[src/rtl/status_unit_pkg.sv]
// status_unit_pkg: ALU command encodings and NZCV bit positions shared by the status unit
package status_unit_pkg;

    localparam logic [3:0] CMD_MOV = 4'b0001;
    localparam logic [3:0] CMD_ADD = 4'b0010;
    localparam logic [3:0] CMD_ADC = 4'b0011;
    localparam logic [3:0] CMD_SUB = 4'b0100;
    localparam logic [3:0] CMD_SBC = 4'b0101;
    localparam logic [3:0] CMD_AND = 4'b0110;
    localparam logic [3:0] CMD_ORR = 4'b0111;
    localparam logic [3:0] CMD_EOR = 4'b1000;
    localparam logic [3:0] CMD_MVN = 4'b1001;

    localparam int N_BIT = 3;
    localparam int Z_BIT = 2;
    localparam int C_BIT = 1;
    localparam int V_BIT = 0;

    // The legal encodings happen to form the contiguous range MOV..MVN
    function automatic logic is_legal(input logic [3:0] cmd);
        return (cmd >= CMD_MOV) && (cmd <= CMD_MVN);
    endfunction

endpackage

[src/rtl/status_unit_flag_gen.sv]
// status_unit_flag_gen: combinational ALU result and NZCV flag computation
module status_unit_flag_gen
    import status_unit_pkg::*;
#(
    parameter int WIDTH = 32
) (
    input  logic [3:0]       cmd_i,
    input  logic [WIDTH-1:0] a_i,
    input  logic [WIDTH-1:0] b_i,
    input  logic             c_old_i,
    input  logic             v_old_i,
    output logic [3:0]       flags_o,
    output logic             legal_o
);

    logic             is_sub;
    logic             arith;
    logic             cin;
    logic [WIDTH-1:0] op_b;
    logic [WIDTH:0]   sum;
    logic [WIDTH-1:0] r;

    // Subtracts reuse the adder with inverted b; ADC/SBC take the registered carry as carry-in
    always_comb begin
        is_sub  = (cmd_i == CMD_SUB) || (cmd_i == CMD_SBC);
        arith   = (cmd_i >= CMD_ADD) && (cmd_i <= CMD_SBC);
        cin     = (cmd_i == CMD_ADD) ? 1'b0 : (cmd_i == CMD_SUB) ? 1'b1 : c_old_i;
        op_b    = is_sub ? ~b_i : b_i;
        sum     = {1'b0, a_i} + {1'b0, op_b} + {{WIDTH{1'b0}}, cin};
        r       = arith              ? sum[WIDTH-1:0] :
                  (cmd_i == CMD_MOV) ? b_i :
                  (cmd_i == CMD_MVN) ? ~b_i :
                  (cmd_i == CMD_AND) ? (a_i & b_i) :
                  (cmd_i == CMD_ORR) ? (a_i | b_i) : (a_i ^ b_i);
        flags_o        = '0;
        flags_o[N_BIT] = r[WIDTH-1];
        flags_o[Z_BIT] = ~|r;
        flags_o[C_BIT] = arith ? sum[WIDTH] : c_old_i;
        flags_o[V_BIT] = arith ? ((is_sub ? (a_i[WIDTH-1] ^ b_i[WIDTH-1]) : ~(a_i[WIDTH-1] ^ b_i[WIDTH-1]))
                                  & (r[WIDTH-1] ^ a_i[WIDTH-1])) : v_old_i;
        legal_o        = is_legal(cmd_i);
    end

endmodule

[src/rtl/status_unit.sv]
// status_unit: NZCV status register with priority update mux and exception shadow copy
module status_unit
    import status_unit_pkg::*;
#(
    parameter int WIDTH = 32
) (
    input  logic             clk,
    input  logic             rst_n,
    input  logic             exe_valid,
    input  logic             exe_s,
    input  logic             exe_cond_pass,
    input  logic [3:0]       exe_alu_cmd,
    input  logic [WIDTH-1:0] exe_a,
    input  logic [WIDTH-1:0] exe_b,
    input  logic             stall,
    input  logic             flush,
    input  logic             msr_we,
    input  logic [3:0]       msr_data,
    input  logic             exc_entry,
    input  logic             exc_return,
    output logic [3:0]       status,
    output logic [3:0]       status_fwd,
    output logic [3:0]       shadow,
    output logic             flag_wr
);

    logic [3:0] status_q, status_d;
    logic [3:0] shadow_q, shadow_d;
    logic       flag_wr_q, flag_wr_d;
    logic [3:0] alu_flags;
    logic       legal;
    logic       alu_upd;

    status_unit_flag_gen #(.WIDTH(WIDTH)) u_flag_gen (
        .cmd_i   (exe_alu_cmd),
        .a_i     (exe_a),
        .b_i     (exe_b),
        .c_old_i (status_q[C_BIT]),
        .v_old_i (status_q[V_BIT]),
        .flags_o (alu_flags),
        .legal_o (legal)
    );

    // Next-state selection: return > explicit write > ALU > hold; on a combined entry+return the shadow saves the pre-return status
    always_comb begin
        alu_upd   = exe_valid & exe_s & exe_cond_pass & legal & ~flush;
        status_d  = stall      ? status_q :
                    exc_return ? shadow_q :
                    msr_we     ? msr_data :
                    alu_upd    ? alu_flags : status_q;
        shadow_d  = (stall | ~exc_entry) ? shadow_q : exc_return ? status_q : status_d;
        flag_wr_d = stall ? flag_wr_q : (exc_return | msr_we | alu_upd);
    end

    // Architectural status, shadow and write-strobe registers
    always_ff @(posedge clk or negedge rst_n) begin
        if (!rst_n) begin
            status_q  <= '0;
            shadow_q  <= '0;
            flag_wr_q <= 1'b0;
        end else begin
            status_q  <= status_d;
            shadow_q  <= shadow_d;
            flag_wr_q <= flag_wr_d;
        end
    end

    assign status     = status_q;
    assign status_fwd = status_d;
    assign shadow     = shadow_q;
    assign flag_wr    = flag_wr_q;

endmodule

[config.mk]
export PLATFORM = ihp-sg13g2
export DESIGN_NAME = status_unit
export DESIGN_NICKNAME = d
export VERILOG_FILES = /design/src/rtl/status_unit_pkg.sv /design/src/rtl/status_unit_flag_gen.sv /design/src/rtl/status_unit.sv
export SDC_FILE = /design/constraint.sdc
export NUM_CORES = 1
export LEC_CHECK = 0
export BUFFER_PORTS_ARGS = -buffer_cell sg13g2_buf_2
export CAP_MARGIN = 20
export CORE_MARGIN = 24
export CORE_UTILIZATION = 35
export DETAILED_ROUTE_END_ITERATION = 8
export SLEW_MARGIN = 10
export SYNTH_ARGS = -nofsm -noshare
export SYNTH_HDL_FRONTEND = slang
export SYNTH_SLANG_ARGS = --single-unit
[constraint.sdc]
create_clock -name clk -period 3.17 [get_ports clk]
set_clock_uncertainty 0.2 [all_clocks]
set_input_delay 0 -clock clk [delete_from_list [all_inputs] [get_ports clk]]
set_output_delay 0 -clock clk [all_outputs]
set_load 0.05 [all_outputs]
* Word-level counts from Yosys, hierarchy flattened
Index checks and enable logic that the tools add are counted.
Word-level totals: bits in read-only memories 0, bits in latches 0, memory bits (writable) 0, output and inout port bits 13, flip-flop bits (word level) 9, input port bits 82, memories 0, word-level logic and storage cells 54
Operators by class: $lt $le $gt $ge 4, mux-type cells 16, equal/unequal tests 7, divide/modulo/power cells 0, reductions and logical operators 5, shift operators 0, $mul 0, bitwise operators 17, $add $sub $neg 2
Operators by type and width (count):
- 32-bit two-way mux | 6
- 32-bit by 32-bit adder with 33-bit output | 1
- 33-bit by 1-bit adder with 33-bit output | 1
- 32-bit AND | 1
- 32-bit NOT | 1
- 32-bit OR | 1
- 32-bit OR reduction | 1
- 32-bit XOR | 1
- 4-bit two-way mux | 5
- 4-bit by 3-bit equality test with 1-bit output, second input constant | 4
- 1-bit AND | 5
- 1-bit two-way mux | 5
- 4-bit by 1-bit equality test with 1-bit output, second input constant | 1
- 4-bit by 2-bit equality test with 1-bit output, second input constant | 1
- 4-bit equality test, second input constant | 1
- 4-bit by 1-bit greater-or-equal comparator with 1-bit output, second input constant | 1
- 4-bit by 2-bit greater-or-equal comparator with 1-bit output, second input constant | 1
- 4-bit by 3-bit <= comparator with 1-bit output, second input constant | 1
- 4-bit <= comparator, second input constant | 1
- 1-bit NOT | 3
- 1-bit OR | 3
- 1-bit logical AND | 2
- 1-bit XOR | 2
- 1-bit zero test | 1
- 1-bit logical OR | 1

* Longest topological paths before layout
Gate-level depths: netlist (run 1).
word-level depth 14, gate-level depth with buffers 20, depth with buffers taken out 14

* Modules after synthesis
From an unflattened synthesis (run 1), not the netlist that was laid out.
Second synthesis, totals: cells, all modules 968, area, all modules 9823.0 um2
By module, submodules not included:
- status_unit_flag_gen | area an instance 8803.4 um2, seq. area each 0.0 um2, times used 1, cells an instance 899
- status_unit | area an instance 1019.6 um2, seq. area each 440.9 um2, times used 1, cells an instance 69

* Worst setup path before layout (run 1)
Ideal clock, no wire load.
path kind input port to flip-flop, from input port exe_alu_cmd[3], to register shadow_q[3] (netlist: shadow[3]), buffers on the path 4, stages 17, library setup time 121 ps, data required time 2849 ps, arrival 2363 ps, path slack 486 ps, path through buf_16 nand2b_2 buf_8 o21ai_1 and3_2 a22oi_1 a21oi_2 a221oi_1 buf_4 a21o_1 buf_2 or4_1 a21o_1 a21oi_1 o21ai_1 a21oi_1 a21o_1
On the way: cells in the longest elaborated chain, start to end 11, elaborated cells on any way between the ends 31, classes of those cells 2 x add/sub; 4 x order compare; 7 x eq/ne; 13 x mux; 2 x bitwise; 3 x reduce/logical
Ends and longest elaborated chain:
- from (decl) | line status_unit.sv:12 | input logic [3:0] exe_alu_cmd,
- 4-bit by 3-bit equality test with 1-bit output (on tied branches) | line status_unit_flag_gen.sv:25, status_unit_flag_gen.sv:27, status_unit_flag_gen.sv:34
- 1-bit logical OR or 32-bit two-way mux (tied branches) | line status_unit_flag_gen.sv:25, status_unit_flag_gen.sv:34
- 32-bit two-way mux (on tied branches) | line status_unit_flag_gen.sv:28, status_unit_flag_gen.sv:33
- 32-bit by 32-bit adder with 33-bit output or 32-bit two-way mux (tied branches) | line status_unit_flag_gen.sv:29, status_unit_flag_gen.sv:32
- 33-bit by 1-bit adder with 33-bit output or 32-bit two-way mux (tied branches) | line status_unit_flag_gen.sv:29, status_unit_flag_gen.sv:31
- 32-bit two-way mux | line status_unit_flag_gen.sv:30 | r = arith ? sum[WIDTH-1:0] :
- 4-bit two-way mux (*) | line status_unit.sv:50 | alu_upd ? alu_flags : status_q;
- 4-bit two-way mux (*) | line status_unit.sv:49 | msr_we ? msr_data :
- 4-bit two-way mux (*) | line status_unit.sv:48 | exc_return ? shadow_q :
- 4-bit two-way mux (*) | line status_unit.sv:47 | status_d = stall ? status_q :
- named net status_fwd[3] | line status_unit.sv:22 | output logic [3:0] status_fwd,
- 4-bit two-way mux (*) | line status_unit.sv:51 | shadow_d = (stall | ~exc_entry) ? shadow_q : exc_return ? status_q : status_d;
- to (signal assigned) | line status_unit.sv:63 | shadow_q <= shadow_d;
- to (decl) | line status_unit.sv:28 | logic [3:0] shadow_q, shadow_d;
The timed path passes the listed nets; every way through them passes the cells marked *. A chain may end at the register's enable or synchronous reset.

* Worst setup path after layout (run 1)
from input port msr_we, to output port status_fwd[2]
On the way: cells in the longest elaborated chain, start to end 3
Ends and longest elaborated chain:
- from (decl) | line status_unit.sv:17 | input logic msr_we,
- 4-bit two-way mux | line status_unit.sv:49
- 4-bit two-way mux | line status_unit.sv:48
- 4-bit two-way mux | line status_unit.sv:47
- to (decl) | line status_unit.sv:22
Every way passes these cells.

==> impl_metrics.yaml, run 1 <==
synthesis:
  synth_comb_area_leader: "simple AND/OR/NAND/NOR gates"
  synth-compound-area-share_pct: 29.6
  synthSimpleGateAreaFrac_pct: 40.8
  yosys_warnings: 1
  syn_area_per_cell_um2: 10.2
  yosysUniqueCellTypes: 38
  syn_inst: 1154
  syn_nets: 1236
  syn-cell-area_um2: 11700
  synth_mux_area_share_pct: 1.86
  synthXorXnorAreaFrac_pct: 11.0
  yosysSeqAreaShare_pct: 3.76
  ys_seq_elements: 9
routing:
  wl_mm: 36.9
  vias: 8970
  drt-vias-per-instance: 7.04
  route.detailed.wl_per_inst_um: 28.9
  drtIter0Drc: 709
  drtPass1Iterations: 5
  drcViolationCount: 0
  ant_nets: 0
timing:
  clock.fmax_mhz: 329
  tightest_slew_ps: 423
  final_hold_viol_count: 0
  setup_viol: 0
  period_needed_ps: 3040
  maxSlewViolCount: 0
  maxSlewHeadroom_pct: 83.1
  drv_fanout: 0
  finalCritPeriodShare_pct: 95.9
  fin_setup_tns_ps: 0
run:
  cap_violations: 0
floorplanning:
  die_w_um: 231
  start_util_pct: 36.1
  tapCellCount: 0
  core.rowCount: 47
  coreArea_um2: 32500
  die_area_um2: 53400
  io-pin-count: 95
  fp.dieH_um: 231
final_layout:
  area_growth_pct: 8.37
  diodes: 0
  fin_util_pct: 39.1
  drive_gt1_share_pct: 10.6
  nNetsFinal: 1358
  mostFrequentLayoutCells: "115 x buf_1, 113 x buf_2, 106 x o21ai_1"
  final_common_cell: "buf_1"
  postLayoutCellArea_um2: 12700
clock_network:
  cts.htree.levels: 1
  cts_num_sinks: 9
  numCtsBuffers: 3
  cts_buffer_depth: 2
  cts_tree: "built"
  cts_root_buffer: "buf_8"
  clk_pin_slew_ps: 20
  clock_latency_ps: 130
worst_setup_path:
  required_ps: 2970
  worstPathArrival_ps: 2840
  critPathSlowestCell: "dlygate4sd3_1"
  cp_slowest_stage_delay_ps: 370
  crit_type: "in -> out"
  cp_cell_sequence: "dlygate4sd3_1 -> buf_2 -> nor2b_1 -> a221oi_1 -> buf_2 -> o21ai_1 -> a221oi_1 -> nand4_1 -> nor4_1 -> nand4_1 -> nor4_1 -> nand4_1 -> nor4_1 -> nand4_1 -> nor4_2 -> a21o_1 -> buf_2"
  cp_common_cell: "nand4_1"
  startpoint_type: "input pin"
  end_kind: "primary output"
  crit_fanout: 7
global_route:
  grt_pass1_wl_mm: 55.5
  track_usage_pct: 8.59
  grt_pass1_vias: 8435
  grt_overflow: 0
  grt_max_degree: 9
  antenna_found_initial: 0
power:
  p_leak_nw: 1260
  powerDensity_nw_per_um2: 89.2
  peakVddDrop_v: 0.00225
placed_design:
  hpwl_mm: 31.2
  place.gp.congestion: 0.541
  port_buffers: 94
  placed_area_um2: 12400
hold_path:
  hp-class: "in -> reg"
status:
  status: "finished clean"
## layout make-up
type                       count  area [um^2]
sequential                     9          441
inverter                      72          397
timing repair buffer         236         2000
fill                        2263        19800
clock buffer                   3         70.8
multi-input combinational    954         9790
clock inverter                 1         5.44
## stage by stage
step | setup slack [ps] | std cells | power [mW] | hold WS [ps]
CTS | 62.0 | 1261 | 1.10 | 19.2
detailed placement | 77.4 | 1252 | 0.993 | -35.9
global placement | 148 | 1252 | 0.983 | -36.3
global route | -35.6 | 1275 | 1.21 | 38.9
floorplan | 486 | 1154 | 0.782 | -103
finish | 129 | 1275 | 1.13 | 14.3
## synthesized netlist by cell type
cell / count / area, um^2
nor2b_1: 33 / 299
nand4_1: 36 / 392
o21ai_1: 106 / 962
nor2b_2: 1 / 12.7
a21o_1: 34 / 432
nor3_1: 44 / 399
nand2b_1: 24 / 218
or3_1: 12 / 152
and3_2: 2 / 25.4
nor4_2: 3 / 65.3
nand3b_1: 10 / 127
buf_1: 87 / 631
or4_1: 5 / 72.6
buf_8: 8 / 189
xor2_1: 23 / 334
or2_1: 21 / 191
buf_2: 15 / 136
mux2_1: 12 / 218
dfrbpq_1: 9 / 441
nand2_2: 1 / 10.9
a21oi_2: 2 / 29.0
buf_16: 1 / 45.4
and3_1: 8 / 102
a221oi_1: 49 / 711
a22oi_1: 44 / 477
and2_1: 29 / 263
inv_4: 1 / 10.9
nand2b_2: 1 / 14.5
nand3_1: 55 / 499
nand2_1: 82 / 595
nor4_1: 40 / 435
and4_1: 9 / 131
buf_4: 8 / 116
nor2_2: 2 / 21.8
inv_1: 71 / 386
xnor2_1: 66 / 958
a21oi_1: 95 / 862
nor2_1: 105 / 762
## layer usage
layer	track usage, %	routed length (um)	vias to the layer above
Metal1	-	-	4360
Metal2	20.2	17100	4153
Metal3	14.3	17100	453
Metal4	0.500	2710	4
Metal5	0	31	-
## state kept, by name, summed over array words and instances (netlist names)
register,flops
flag_wr,1
status,4
shadow,4
## worst max-delay path, delay by kind of cell
kind | cells | cell delay, ps
buffers and inverters | 4 | 770
AOI/OAI and AO/OA | 4 | 560
and+or+nand+nor | 9 | 1500
## what timing repair did
action,CTS,global route
setup endpoints to repair,0,9
hold endpoints to repair,6,0
gates resized for setup,0,6
setup buffers,0,14
hold buffers,5,0
## cells by family (layout without fill, tap and decap cells)
logic type / Yosys count / in the layout
compound gates: 330 / 330
xor+xnor: 89 / 89
mux: 12 / 12
flops: 9 / 9
simple gates: 523 / 523
buf+inv: 191 / 312
## report_power, final
part	switching (mW)	internal, mW
Clock	0.0332	0.0706
Combinational	0.521	0.320
Sequential	0.0109	0.177
## final timing paths
kind	cells past startpoint	end	slack, ps	from
worst min register to register	2	shadow[0]$_DFFE_PN0N_	100	shadow[0]$_DFFE_PN0N_
worst max-delay path	17	status_fwd[2]	130	msr_we
worst max register to register	17	shadow[2]$_DFFE_PN0N_	210	status[1]$_DFF_PN0_
min in group asynchronous	2	status[2]$_DFF_PN0_	200	rst_n
worst min-delay path	3	status[3]$_DFF_PN0_	10	msr_data[3]
max in group asynchronous	3	status[3]$_DFF_PN0_	2260	rst_n
No activity file was read; power rests on OpenSTA's default activity.
==> run 2: changes to the inputs <==
==> constraint.sdc (replaced) <==
create_clock -name clk -period 3.17 [get_ports clk]
set_clock_uncertainty 0.2 [all_clocks]
set_input_delay 0.317 -clock clk [delete_from_list [all_inputs] [get_ports clk]]
set_output_delay 0.317 -clock clk [all_outputs]
set_load 0.05 [all_outputs]
==> impl_metrics.yaml, run 2 (synthesized netlist as in run 1, its figures left out) <==
worst_setup_path:
  worstPathArrival_ps: 2940
  r2r_start: "shadow[2]$_DFFE_PN0N_"
  ff2ff_setup_slack_ps: -10
  endpoint: "status_fwd[2]"
  startpoint_type: "input pin"
  r2r_cells: 20
  crit_type: "in -> out"
  required_ps: 2650
  crit_fanout: 8
  end_kind: "primary output"
  worst_r2r_endpoint: "shadow[2]$_DFFE_PN0N_"
  worstSetupStartpoint: "exe_alu_cmd[3]"
timing:
  setup_ws_ps: -284
  whs_ps: 105
  setup_viol: 5
  maxSlewHeadroom_pct: 86.3
  period_needed_ps: 3450
  tightest_slew_ps: 343
  final_hold_viol_count: 0
  rsz0062_at_grt: "yes"
  drv_fanout: 0
  finalCritPeriodShare_pct: 109
  fin_setup_tns_ps: -934
  clock.fmax_mhz: 289
  maxSlewViolCount: 0
placed_design:
  port_buffers: 94
  hpwl_mm: 33.2
  place.gp.congestion: 0.530
floorplanning:
  fp.dieH_um: 231
  tapCellCount: 0
  core.rowCount: 47
  start_util_pct: 36.1
  io-pin-count: 95
  die_area_um2: 53400
  die_w_um: 231
  coreArea_um2: 32500
clock_network:
  numCtsBuffers: 3
  cts.htree.levels: 1
  clock_latency_ps: 120
  cts_buffer_depth: 2
  cts_tree: "built"
  clk_pin_slew_ps: 30
  cts_num_sinks: 9
  cts_root_buffer: "buf_8"
  ctsHoldBuffers: 0
power:
  total_power_mw: 1.30
  p_leak_nw: 1130
  peakVddDrop_v: 0.00247
  powerDensity_nw_per_um2: 84.5
final_layout:
  area_growth_pct: 30.9
  multiInputGateArea_um2: 9940
  fill_cells: 2158
  drive_gt1_share_pct: 12.9
  final_common_cell: "buf_1"
  nNetsFinal: 1646
  mostFrequentLayoutCells: "360 x buf_1, 132 x buf_2, 106 x o21ai_1"
  diodes: 0
  regArea_um2: 441
routing:
  vias: 10100
  wl_mm: 40.2
  drtIter0Drc: 1004
  ant_nets: 0
  route.detailed.wl_per_inst_um: 25.7
  drcViolationCount: 0
  drtPass1Iterations: 5
  drt-vias-per-instance: 6.46
run:
  cap_violations: 0
global_route:
  antenna_found_initial: 0
  grt_max_degree: 9
  grt_overflow: 0
  track_usage_pct: 9.26
  grt_pass1_wl_mm: 60.4
  grt_pass1_vias: 9440
hold_path:
  min_path_cells: 2
  hp-class: "reg -> reg"
status:
  status: "finished, violations left"
  violations: "negative setup slack"
-- run 2: changes by cell type in the layout (fill, tap and decap cells not counted), sizes merged --
cell and change:
buf +293, dlygate4sd3 -5
-- run 2: worst min-delay path by stage --
stage	slack, ps	end	startpoint
after floorplan	140	shadow[0]$_DFFE_PN0N_	status[0]$_DFF_PN0_
after global placement	90	shadow[2]$_DFFE_PN0N_	shadow[2]$_DFFE_PN0N_
after detailed placement	90	shadow[2]$_DFFE_PN0N_	shadow[2]$_DFFE_PN0N_
after CTS	100	shadow[2]$_DFFE_PN0N_	shadow[2]$_DFFE_PN0N_
after global routing	130	shadow[0]$_DFFE_PN0N_	shadow[0]$_DFFE_PN0N_
final	100	shadow[0]$_DFFE_PN0N_	shadow[0]$_DFFE_PN0N_
-- run 2: timing repair --
action                                  4_1_cts  5_1_grt
endpoints found under the setup margin        4        8
gates resized for setup                      33       33
setup buffers                                42       27
pin swaps                                    40       45
-- run 2: critical path, stage by stage --
cell and delay, ps:
buf_16 60, nand2b_2 140, buf_8 110, buf_4 100, o21ai_1 130, a221oi_1 130
o21ai_1 210, nand4_1 170, nor4_2 190, nand4_1 200, nor4_2 170, nand4_1 180
nor4_2 150, nand4_1 120, buf_2 120, nor4_2 170, a21o_1 170, buf_8 100
-- run 2: final cells by class --
class / instances / share of cell area, %
multi-input combinational: 954 / 64.7
timing repair buffer: 524 / 29.3
clock inverter: 1 / 0.0354
sequential: 9 / 2.87
inverter: 72 / 2.59
clock buffer: 3 / 0.461
-- run 2: metrics by stage --
step | util [%] | instances | worst slack (ps) | area, um^2
6_report | 47.3 | 1563 | -284 | 15400
5_1_grt | 47.3 | 1563 | -428 | 15400
4_1_cts | 46.1 | 1540 | -125 | 15000
3_5_place_dp | 44.2 | 1494 | -346 | 14400
3_3_place_gp | 44.2 | 1494 | -269 | 14400
2_1_floorplan | - | 1154 | 118 | 11700
-- run 2: power breakdown --
| group | switching (mW) | internal [mW] |
|---|---|---|
| Clock | 0.0306 | 0.0705 |
| Sequential | 0.0102 | 0.177 |
| Combinational | 0.574 | 0.434 |
| Total | 0.615 | 0.682 |
-- run 2: per-layer routing --
layer,vias up,track usage (%),wire [um]
Metal2,4574,22.2,18600
Metal3,577,15.1,17800
Metal1,4941,-,-
Metal5,-,0,55
Metal4,8,0.548,3790
==> run 3: changes to the inputs <==
--- a/config.mk
+++ b/config.mk
@@ -13,4 +13,5 @@
 export SLEW_MARGIN = 10
 export SYNTH_ARGS = -nofsm -noshare
 export SYNTH_HDL_FRONTEND = slang
+export SYNTH_HIERARCHICAL = 1
 export SYNTH_SLANG_ARGS = --single-unit
==> impl_metrics.yaml, run 3 <==
routing:
  route.detailed.wl_per_inst_um: 23.9
  drtPass1Iterations: 5
  wl_mm: 31.7
  drcViolationCount: 0
  drt-vias-per-instance: 6.21
  ant_nets: 0
  drtIter0Drc: 693
  vias: 8235
run:
  cap_violations: 0
power:
  peakVddDrop_v: 0.00365
  powerDensity_nw_per_um2: 87.6
  total_power_mw: 1.15
  p_leak_nw: 937
synthesis:
  yosysSeqAreaShare_pct: 4.49
  ys_seq_elements: 9
  synth_top_area_cell: "xnor2_1"
  yosysTopAreaCellShare_pct: 11.1
  synth.cells.most_frequent: "111 x o21ai_1, 106 x a21oi_1, 80 x buf_1, 78 x nand2_1, 75 x xnor2_1"
  yosysUniqueCellTypes: 36
  syn_inst: 968
  syn-cell-area_um2: 9820
  yosys_warnings: 4
  syn_area_per_cell_um2: 10.1
  yosysMostFrequentCell: "o21ai_1"
  ys.flop_type: "dfrbpq_1"
  ys_top_cells_by_area: "xnor2_1 11%, o21ai_1 10%, a21oi_1 9.8%"
  syn_nets: 1050
hold_path:
  hp-start: "flag_wr$_DFFE_PN0N_"
  hp-class: "reg -> reg"
clock_network:
  cts.htree.levels: 1
  clk_pin_slew_ps: 20
  cts_buffer_depth: 2
  numCtsBuffers: 3
  clock_latency_ps: 120
  cts_num_sinks: 9
  cts_root_buffer: "buf_8"
  cts_tree: "built"
timing:
  finalCritPeriodShare_pct: 125
  setup_viol: 12
  period_needed_ps: 3960
  rsz0062_at_grt: "yes"
  fin_setup_tns_ps: -4750
  clock.fmax_mhz: 252
  drv_fanout: 0
  maxSlewHeadroom_pct: 89.7
  final_hold_viol_count: 0
  setup_ws_ps: -795
  tightest_slew_ps: 258
  maxSlewViolCount: 0
status:
  status: "finished, violations left"
  violations: "negative setup slack"
floorplanning:
  die_w_um: 216
  io-pin-count: 95
  start_util_pct: 36.1
  coreArea_um2: 27200
  core.rowCount: 43
  fp.dieH_um: 216
  tapCellCount: 0
  die_area_um2: 46500
global_route:
  grt_max_degree: 9
  grt_overflow: 0
  antenna_found_initial: 0
  track_usage_pct: 8.76
  grt_pass1_vias: 7812
  grt_pass1_wl_mm: 48.9
worst_setup_path:
  crit_type: "in -> out"
  crit_fanout: 4
  worstSetupStartpoint: "exe_alu_cmd[2]"
  startpoint_type: "input pin"
  end_kind: "primary output"
  r2r_start: "status[1]$_DFF_PN0_"
  worstPathArrival_ps: 3450
  required_ps: 2650
placed_design:
  placed_area_um2: 12500
  dpl.cell_count: 1300
  place.gp.congestion: 0.525
  port_buffers: 94
  hpwl_mm: 26.9
final_layout:
  drive_gt1_share_pct: 15.5
  regArea_um2: 441
  diodes: 0
  fin_util_pct: 48.2
  stdcell_count: 1326
  postLayoutCellArea_um2: 13100
  final_common_cell: "buf_1"
  mostFrequentLayoutCells: "295 x buf_1, 134 x buf_2, 111 x o21ai_1"
  nNetsFinal: 1409
  fill_cells: 1758
  area_growth_pct: 33.6
  multiInputGateArea_um2: 8400
run 3: cell count changes in the layout (fill, tap and decap cells not counted), sizes merged, moves of 11 or more:
cell / before / now
buf: 527 / 456
and2: 29 / 17
nor2b: 34 / 23
a21oi: 97 / 108
inv: 73 / 59
a221oi: 49 / 29
nor2: 107 / 75
nor4: 43 / 16
nand4: 36 / 24
nor3: 44 / 29
nand3: 55 / 34
run 3: layout make-up:
cell class                      count  share of cell area [%]
Clock inverter                      1                  0.0415
Clock buffer                        3                   0.539
Multi-Input combinational cell    802                    64.0
Timing Repair Buffer              453                    29.6
Sequential cell                     9                    3.36
Inverter                           58                    2.45
run 3: cell families (layout without fill, tap and decap cells):
family                    count (synthesis)  count (layout)  synth area share, %
and+or+nand+nor                         370             370                 34.0
AOI/OAI and AO/OA                       324             324                 33.5
buffers and inverters                   157             515                 11.7
xor gates and xnor gates                 96              96                 14.2
muxes                                    12              12                 2.22
DFF                                       9               9                 4.49
run 3: per-layer routing:
metal	up-vias	track usage (%)	share of wire [%]	wire length, um
Metal4	4	0.501	7.2	2280
Metal2	3737	21.9	50	15800
Metal1	4131	-	-	-
Metal5	-	0	0.035	11
Metal3	363	13.6	43	13600
run 3: per-stage QoR:
stage	setup WS [ps]	hold WS (ps)
global placement	-810	111
CTS	-756	122
detailed placement	-890	114
floorplan	-370	214
global route	-1020	142
finish	-795	126
run 3: final timing paths:
kind,cells after the start,to,slack (ps)
worst max-delay path,26,status_fwd[2],-790
worst min-delay path,1,flag_wr$_DFFE_PN0N_,130
worst max register to register,22,status[2]$_DFF_PN0_,-170
worst min register to register,1,flag_wr$_DFFE_PN0N_,130
max in group asynchronous,2,status[0]$_DFF_PN0_,2310
min in group asynchronous,1,status[2]$_DFF_PN0_,170
run 3: repair_timing:
item / CTS / global route
hold buffers: 0 / 0
resized for setup: 35 / 28
pin swaps: 34 / 43
setup buffers: 17 / 22
endpoints found under the setup margin: 12 / 12
gates cloned: 0 / 0
run 3: critical path, stage by stage:
cell,delay (ps)
buf_16,60
buf_8,70
buf_2,70
a22oi_1,150
nand3b_1,150
buf_1,100
a21o_1,120
a221oi_1,130
buf_2,140
o21ai_1,100
nand4_1,60
nand3_1,110
buf_8,110
a21o_1,110
a21oi_2,100
a21o_1,120
nand3b_1,110
a221oi_1,220
nand2_1,130
mux2_1,150
nor4_2,150
a21o_1,150
nand4_1,140
a22oi_1,130
a21o_2,150
buf_8,90
run 3: where the power goes:
part / total (mW) / internal (mW) / switching [mW]
clock: 0.101 / 0.0705 / 0.0294
combinational: 0.867 / 0.382 / 0.484
sequential: 0.183 / 0.173 / 0.00935
